`src/rtl/piso_tx_pkg.sv`:
```
`default_nettype none
// ============================================================================
// Module      : piso_tx_pkg
// Description : Shared types and defaults for the two-requester PISO
//               transmitter: the controller state enum, the default word
//               width and inter-word gap, and the gap counter width.
// Ports       : none (package)
// Revision    : 1.0 - initial release
// ============================================================================
package piso_tx_pkg;

   typedef enum logic [1:0] {
      IDLE  = 2'd0,
      SHIFT = 2'd1,
      GAPW  = 2'd2
   } state_t;

   localparam int DEF_WIDTH = 4;
   localparam int DEF_GAP   = 0;

   // GAP is limited to 0..15, so four bits always hold the gap count
   localparam int GAP_CNT_W = 4;

endpackage
`default_nettype wire

```
`src/rtl/piso_shift.sv`:
```
`default_nettype none
// ============================================================================
// Module      : piso_shift
// Description : Parallel-load, MSB-first shift register. Load has priority
//               over shift; each shift moves the word one place toward the
//               MSB and fills the LSB with 0.
// Ports       : clk      - clock, rising edge
//               rst      - synchronous active-high reset, clears the register
//               load     - capture din this edge
//               shift_en - shift left by one this edge
//               din      - parallel word [WIDTH-1:0]
//               msb      - current MSB of the register
// Revision    : 1.0 - initial release
// ============================================================================
module piso_shift #(
   parameter int WIDTH = 4
) (
   input  logic             clk,
   input  logic             rst,
   input  logic             load,
   input  logic             shift_en,
   input  logic [WIDTH-1:0] din,
   output logic             msb
);

   logic [WIDTH-1:0] sreg;

   always_ff @(posedge clk) begin
      if (rst) begin
         sreg <= '0;
      end else if (load) begin
         sreg <= din;
      end else if (shift_en) begin
         sreg <= sreg << 1;
      end
   end

   assign msb = sreg[WIDTH-1];

endmodule
`default_nettype wire

```
`src/rtl/piso_tx_arb.sv`:
```
`default_nettype none
// ============================================================================
// Module      : piso_tx_arb
// Description : Two-requester round-robin arbiter feeding a parallel-in
//               serial-out transmitter. A word is accepted only in IDLE, then
//               shifted out MSB first over WIDTH cycles, followed by GAP idle
//               cycles before the next acceptance.
// Ports       : clk, rst               - clock / synchronous active-high reset
//               req0_valid/data/ready  - requester 0 handshake
//               req1_valid/data/ready  - requester 1 handshake
//               so, so_valid, so_first - serial bit, bit valid, first bit
//               so_src                 - requester owning the word on so
//               busy                   - controller not in IDLE
// Revision    : 1.0 - initial release
// ============================================================================
module piso_tx_arb
   import piso_tx_pkg::*;
#(
   parameter int WIDTH = DEF_WIDTH,
   parameter int GAP   = DEF_GAP
) (
   input  logic             clk,
   input  logic             rst,
   input  logic             req0_valid,
   input  logic [WIDTH-1:0] req0_data,
   output logic             req0_ready,
   input  logic             req1_valid,
   input  logic [WIDTH-1:0] req1_data,
   output logic             req1_ready,
   output logic             so,
   output logic             so_valid,
   output logic             so_first,
   output logic             so_src,
   output logic             busy
);

   localparam int CNT_W = $clog2(WIDTH + 1);

   state_t                 state, state_nxt;
   logic [CNT_W-1:0]       bit_cnt, bit_cnt_nxt;
   logic [GAP_CNT_W-1:0]   gap_cnt, gap_cnt_nxt;
   logic                   last_grant, last_grant_nxt;
   logic                   src, src_nxt;
   logic                   grant1;
   logic                   idle_ok;
   logic                   take;
   logic                   shift_en;
   logic                   msb;
   logic                   in_shift;
   logic [WIDTH-1:0]       load_data;

   // Requester 1 wins when it is alone, or when both compete and requester 0
   // was served last.
   assign grant1     = req1_valid && (!req0_valid || !last_grant);
   assign idle_ok    = (state == IDLE) && !rst;
   assign req0_ready = idle_ok && req0_valid && !grant1;
   assign req1_ready = idle_ok && grant1;
   assign take       = req0_ready || req1_ready;
   assign load_data  = grant1 ? req1_data : req0_data;

   always_ff @(posedge clk) begin
      if (rst) begin
         state      <= IDLE;
         bit_cnt    <= '0;
         gap_cnt    <= '0;
         last_grant <= 1'b1;
         src        <= 1'b0;
      end else begin
         state      <= state_nxt;
         bit_cnt    <= bit_cnt_nxt;
         gap_cnt    <= gap_cnt_nxt;
         last_grant <= last_grant_nxt;
         src        <= src_nxt;
      end
   end

   always_comb begin
      state_nxt      = state;
      bit_cnt_nxt    = bit_cnt;
      gap_cnt_nxt    = gap_cnt;
      last_grant_nxt = last_grant;
      src_nxt        = src;
      shift_en       = 1'b0;
      case (state)
         IDLE: begin
            if (take) begin
               state_nxt      = SHIFT;
               bit_cnt_nxt    = CNT_W'(WIDTH);
               src_nxt        = grant1;
               last_grant_nxt = grant1;
            end
         end
         SHIFT: begin
            shift_en = 1'b1;
            // bit_cnt counts bits still to present, including the current one
            if (bit_cnt == CNT_W'(1)) begin
               bit_cnt_nxt = '0;
               if (GAP > 0) begin
                  state_nxt   = GAPW;
                  gap_cnt_nxt = GAP_CNT_W'(GAP);
               end else begin
                  state_nxt = IDLE;
               end
            end else begin
               bit_cnt_nxt = bit_cnt - CNT_W'(1);
            end
         end
         GAPW: begin
            if (gap_cnt == GAP_CNT_W'(1)) begin
               state_nxt   = IDLE;
               gap_cnt_nxt = '0;
            end else begin
               gap_cnt_nxt = gap_cnt - GAP_CNT_W'(1);
            end
         end
         default: state_nxt = IDLE;
      endcase
   end

   piso_shift #(
      .WIDTH (WIDTH)
   ) u_shift (
      .clk      (clk),
      .rst      (rst),
      .load     (take),
      .shift_en (shift_en),
      .din      (load_data),
      .msb      (msb)
   );

   // Outputs are forced quiet while rst is high, including the first reset
   // cycle before the state register has been cleared.
   assign in_shift = (state == SHIFT) && !rst;
   assign so       = in_shift && msb;
   assign so_valid = in_shift;
   assign so_first = in_shift && (bit_cnt == CNT_W'(WIDTH));
   assign so_src   = in_shift && src;
   assign busy     = (state != IDLE) && !rst;

endmodule
`default_nettype wire

```
`config.mk`:
```
export PLATFORM = ihp-sg13g2
export DESIGN_NAME = piso_tx_arb
export DESIGN_NICKNAME = d
export VERILOG_FILES = /design/src/rtl/piso_tx_pkg.sv /design/src/rtl/piso_shift.sv /design/src/rtl/piso_tx_arb.sv
export SDC_FILE = /design/constraint.sdc
export NUM_CORES = 1
export LEC_CHECK = 0
export BUFFER_PORTS_ARGS = -buffer_cell sg13g2_buf_2
export CAP_MARGIN = 40
export CELL_PAD_IN_SITES_DETAIL_PLACEMENT = 1
export CELL_PAD_IN_SITES_GLOBAL_PLACEMENT = 1
export CORE_AREA = 18 18 81 84
export CTS_CLUSTER_SIZE = 7
export DETAILED_ROUTE_END_ITERATION = 12
export DIE_AREA = 0 0 99 102
export PLACE_DENSITY_LB_ADDON = 0.1
export SYNTH_ARGS = -nofsm -noshare
export SYNTH_HDL_FRONTEND = slang
export SYNTH_HIERARCHICAL = 1
export SYNTH_SLANG_ARGS = --single-unit
```
`constraint.sdc`:
```
create_clock -name clk -period 1.35 [get_ports clk]
set_input_delay 0.405 -clock clk [delete_from_list [all_inputs] [get_ports clk]]
set_output_delay 0.405 -clock clk [all_outputs]
set_load 0.1 [all_outputs]
```
==> results of run 1 <==
[worst max path at each step]
stage                          start               to  cells after the start
after detailed placement  req0_valid  u_shift/sreg[2]                      8
after CTS                   state[0]         so_first                      4
after floorplan                  rst           so_src                      2
final                            rst       req0_ready                      5
after global routing             rst       req0_ready                      5
after global placement    req0_valid  u_shift/sreg[3]                      8
[metrics by stage]
step	utilization (%)	instance area [µm²]	setup TNS, ns
CTS	40.77	1635	0
finish	41.49	1664	0
detailed placement	40.05	1606	0
floorplan	-	1179	-0.4381
global placement	40.05	1606	0
global route	41.49	1664	0
[power by group through the flow]
stage	combinational, mW	clock, mW	sequential [mW]
3_3_place_gp	0.161	0	0.441
2_1_floorplan	0.100	0	0.439
5_1_grt	0.179	0.121	0.436
6_report	0.167	0.107	0.434
3_5_place_dp	0.162	0	0.442
4_1_cts	0.163	0.112	0.436
[placed cells by master (no fill, tap or decap), types with 3 or more instances in the layout]
master	n
buf_2	17
tiehi	10
dfrbpq_1	9
nor2_1	8
buf_1	8
mux2_1	7
buf_16	7
nand2_1	5
o21ai_1	5
nand2b_1	4
nor2b_1	3
and2_2	3
nor3_1	3
[what timing repair did]
item	4_1_cts	5_1_grt
setup buffers	0	4
hold endpoints to repair	0	0
endpoints found under the setup margin	1	1
pin swaps	0	2
resized for setup	1	0
[area by class of cell]
type	instances	area share [%]
multi-input combinational	53	33.59
inverter	2	0.6543
timing repair buffer	29	30.21
sequential	10	29.55
tie	10	4.362
clock buffer	3	1.636
[worst reg2reg max path, delay by kind of cell (launching register included)]
| kind | cells | stage delay (ns) |
|---|---|---|
| buffers and inverters | 1 | 0.16 |
| multiplexers | 1 | 0.19 |
| flip-flops | 1 | 0.20 |
| AO/OA/AOI/OAI | 1 | 0.05 |
| AND/OR/NAND/NOR | 4 | 0.30 |
[state kept, by name, indices dropped and copies added (netlist names)]
register and cells:
u_shift/sreg 4, src 1, last_grant 1, bit_cnt 3
state 1
[routing by layer]
metal	track usage, %	part of all wire, %
Metal2	7.851	58
Metal3	4.868	41
Metal4	0	0.83
Metal5	0	0
[logic make-up after synthesis]
| kind of cell | Yosys count | share of synthesized area (%) |
|---|---|---|
| other | 2 | 1.316 |
| muxes | 7 | 11.51 |
| and+or+nand+nor | 36 | 28.78 |
| AOI/OAI and AO/OA | 10 | 8.875 |
| buffers and inverters | 5 | 5.099 |
| DFF | 10 | 44.41 |
==> impl_metrics.json, run 1 <==
{
  "route.layer.metal2.wl_um": 1255,
  "rr_endpoint": "u_shift/sreg[2]",
  "cts_buffers": 3,
  "row_count": 17,
  "vias": 541,
  "start_util_pct": 27.51,
  "p_int_uw": 554.8,
  "swShare_pct": 21.58,
  "fin_skew_ns": 0.002187,
  "synth_cell_types": 22,
  "port_buffers": 18,
  "grt_pass1_wl_um": 3434,
  "num_io_pins": 19,
  "yosysSeqAreaShare_pct": 44.41,
  "rsz0062_at_grt": "no",
  "crit_arrival_ns": 0.88,
  "tap_cells": 0,
  "p_sw_uw": 152.7,
  "ir_drop_uv": 5934,
  "wl_per_cell_um": 20.17,
  "wl_metal3_um": 884,
  "layout-drive-gt1-share_pct": 29.91,
  "synth_top_area_share_pct": 44.41,
  "fin_crit_ns": 1.287,
  "globalplace.congestion": 0.4522,
  "wirelength_um": 2158,
  "diodes": 0,
  "fin_cells": 107,
  "nFillCells": 287,
  "wl_metal4_um": 18,
  "status": "completed",
  "report.final.hold_viol_count": 0,
  "min_to": "src",
  "cp-end-kind": "output port",
  "finalCritPeriodShare_pct": 95.31,
  "cp.buffers_inverters": 2,
  "synth_cells": 70,
  "fp.dieH_um": 102,
  "path_cells": "buf_2 -> nor2_1 -> nand2_1 -> nor2_2 -> buf_16",
  "hold_start": "src",
  "cp_max_fo": 4,
  "synthToLayoutAreaGrowth_pct": 50.82,
  "grt_max_degree": 9,
  "worstRegToRegCells": 7,
  "first_iter_violations": 19,
  "drc": 0,
  "multi_input_area_um2": 558.8,
  "cts.sinks": 10,
  "p_leak_nw": 150.3,
  "whs_ns": 0.3256,
  "start_kind": "input port",
  "timing_worst_setup_path_type": "input port to output port",
  "clock_latency_ns": 0.16,
  "cts_hold_buf": 0,
  "cts.clk_slew.worst_paths_ns": 0.06,
  "h-tree-depth": 1,
  "post_drt_via_cell_ratio": 5.056,
  "dp_hpwl_um": 1745,
  "setup_slack_ns": 0.06328,
  "combPwrFrac_pct": 23.5,
  "cts_tree": "done",
  "critical-path-top-delay-family": "simple AND/OR/NAND/NOR gates",
  "core_um2": 4010,
  "die_w_um": 99,
  "place_inst": 100,
  "synth_area_leaders": "dfrbpq_1 (44%), mux2_1 (12%), nor2_1 (6.6%), o21ai_1 (4.1%), and2_1 (3.3%)",
  "first_global_vias": 578,
  "preCtsSetupSlack_ns": 0.03774,
  "die-area_um2": 10100,
  "grt_overflow_total": 0,
  "slew_headroom_pct": 93.66,
  "drv_fanout": 0,
  "cpMaxStageDelayCell": "buf_16",
  "regArea_um2": 491.7,
  "ys_top_cells_by_count": "dfrbpq_1 (10), nor2_1 (10), mux2_1 (7)",
  "tightest_slew_ns": 0.1591,
  "synth_top_area_cell": "dfrbpq_1",
  "min_path_cells": 2,
  "maxSlewViolCount": 0,
  "synth_area_um2": 1103,
  "setup_viol": 0,
  "synth_warnings": 4,
  "crit-reg2reg-launch": "last_grant",
  "grt_usage_pct": 3.108,
  "cpPeakStageDelay_ns": 0.11,
  "p_seq_share_pct": 61.4,
  "ant_nets": 0,
  "hold_class": "register to register",
  "worstPathRequired_ns": 0.95,
  "cts-root-buf": "buf_2",
  "first_pass_iters": 4,
  "fin_nets": 121,
  "synth_area_per_cell_um2": 15.76,
  "ys_seq_elements": 10,
  "p_total_uw": 707.7,
  "max_freq_ghz": 0.7772,
  "antenna_found_initial": 0,
  "clk_path_buf_depth": 2,
  "drv_cap": 0,
  "clkPwrFrac_pct": 15.1,
  "rrSetupSlack_ns": 0.34,
  "ys.flop_type": "dfrbpq_1",
  "power_density_nw_per_um2": 425.4
}
(Power assumes the default switching activity.)
==> run 2: changes to the inputs <==
clock period = 1.6 ns   (was 1.35 ns; I/O delays follow)
==> run 2 against run 1 <==
Cell count shrank 6.5%. Critical endpoint is now req1_ready. Highest routed layer unchanged. Hold slack got worse by 0.010 ns. Design area shrank 5.8%. First-iteration DRC count rose by 37%.
==> impl_metrics.json, run 2 (synthesis gave the netlist of run 1 again) <==
{
  "grt_overflow_total": 0,
  "critical-path-top-delay-family": "simple AND/OR/NAND/NOR gates",
  "fp.dieH_um": 102,
  "worstPathRequired_ns": 1.12,
  "h-tree-depth": 1,
  "antenna_found_initial": 0,
  "cp-end-kind": "output port",
  "synthToLayoutAreaGrowth_pct": 42.11,
  "maxSlewViolCount": 0,
  "swShare_pct": 21.72,
  "port_buffers": 18,
  "status": "completed",
  "cts-root-buf": "buf_2",
  "setup_viol": 0,
  "core_um2": 4010,
  "report.final.hold_viol_count": 0,
  "fin_skew_ns": 0.0004268,
  "cpMaxStageDelayCell": "and2_1",
  "grt_usage_pct": 3.285,
  "combPwrFrac_pct": 21.7,
  "ir_drop_uv": 1778,
  "layout.cells.most_common_list": "buf_2 (15), tiehi (10), dfrbpq_1 (9)",
  "clock_latency_ns": 0.16,
  "p_leak_nw": 155.3,
  "path_cells": "buf_2 -> nand2_1 -> and2_1 -> and2_1 -> buf_16",
  "largest-register": "u_shift/sreg",
  "first_global_vias": 595,
  "tap_cells": 0,
  "row_count": 17,
  "finalInstanceArea_um2": 1568,
  "largest_reg_flops": 4,
  "reg_top3": "u_shift/sreg: 4 flops, bit_cnt: 3 flops",
  "num_io_pins": 19,
  "wirelength_um": 2103,
  "wl_metal3_um": 927,
  "first_iter_violations": 26,
  "finalCritPeriodShare_pct": 92.57,
  "fin_crit_ns": 1.481,
  "clk_path_buf_depth": 2,
  "cp_max_fo": 6,
  "drv_cap": 0,
  "start_kind": "input port",
  "fin_nets": 114,
  "grt_pass1_wl_um": 3556,
  "place_inst": 97,
  "ant_nets": 0,
  "max_freq_ghz": 0.6751,
  "cts.sinks": 10,
  "crit_arrival_ns": 1.00,
  "timing_worst_setup_path_type": "input port to output port",
  "drv_fanout": 0,
  "p_total_uw": 587.7,
  "drc": 0,
  "cp.buffers_inverters": 2,
  "post_drt_via_cell_ratio": 5.360,
  "fin_cells": 100,
  "layout_commonest_cell": "buf_2",
  "hold_class": "register to register",
  "p_seq_share_pct": 62.6,
  "wl_per_cell_um": 21.03,
  "tightest_slew_ns": 0.3383,
  "wl_metal4_um": 9,
  "start_util_pct": 27.51,
  "route.layer.metal2.wl_um": 1166,
  "fin_util_pct": 39.10,
  "crit_path_frequent_cell": "and2_1",
  "diodes": 0,
  "cpPeakStageDelay_ns": 0.14,
  "dp_hpwl_um": 1701,
  "die_w_um": 99,
  "cts_buffers": 3,
  "rsz0062_at_grt": "no",
  "p_int_uw": 459.9,
  "grt_max_degree": 9,
  "clkPwrFrac_pct": 15.6,
  "p_sw_uw": 127.6,
  "vias": 536,
  "rrSetupSlack_ns": 0.57,
  "first_pass_iters": 4,
  "globalplace.congestion": 0.4549,
  "dpl_cell_area_um2": 1539,
  "layout-drive-gt1-share_pct": 27.00,
  "cts.clk_slew.worst_paths_ns": 0.06,
  "slew_headroom_pct": 86.51,
  "power_density_nw_per_um2": 374.9,
  "die-area_um2": 10100,
  "fin_setup_tns_ns": 0,
  "nFillCells": 292,
  "cts_tree": "done"
}
run 2: cell type report:
cell class / instances / area (µm²) / area share, %
Sequential cell: 10 / 491.7 / 31.37
Multi-Input combinational cell: 53 / 555.2 / 35.42
Clock buffer: 3 / 27.22 / 1.736
Timing Repair Buffer: 22 / 410.1 / 26.16
Inverter: 2 / 10.89 / 0.6944
Tie cell: 10 / 72.58 / 4.630
run 2: power by group through the flow:
stage,Sequential (mW),Combinational (mW),Clock [mW]
final,0.368,0.128,0.0918
after global routing,0.369,0.139,0.109
after CTS,0.367,0.129,0.0967
after detailed placement,0.373,0.128,0
after global placement,0.373,0.128,0
after floorplan,0.370,0.0838,0
run 2: path summary, 6_finish.rpt:
check | endpoint | cells past startpoint | start
setup reg to reg | u_shift/sreg[1] | 5 | state[0]
hold / removal | src | 2 | src
hold reg to reg | src | 2 | src
setup / recovery | req1_ready | 5 | req0_valid
run 2: through the flow:
step | setup WS (ns) | hold slack, ns
final | 0.1188 | 0.3155
after global routing | 0.02691 | 0.3456
after CTS | 0.04149 | 0.3169
after detailed placement | 0.1147 | 0.2986
after global placement | 0.1042 | 0.3081
after floorplan | -0.1516 | 0.2700
run 2: routing by layer:
| metal | GRT usage, % | part of all wire [%] |
|---|---|---|
| Metal2 | 7.804 | 55 |
| Metal4 | 0 | 0.43 |
| Metal3 | 5.537 | 44 |
| Metal5 | 0 | 0 |
run 2: timing repair:
| item | 4_1_cts | 5_1_grt |
|---|---|---|
| hold endpoints to repair | 0 | 0 |
| hold buffers | 0 | 0 |
| setup endpoints to repair | 0 | 1 |
| resized for setup | 0 | 1 |
| setup buffers | 0 | 0 |
run 2: tightest hold or removal path: stages (launching register included):
cell	delay, ns
dfrbpq_1	0.20
nand2_1	0.04
a21oi_1	0.05
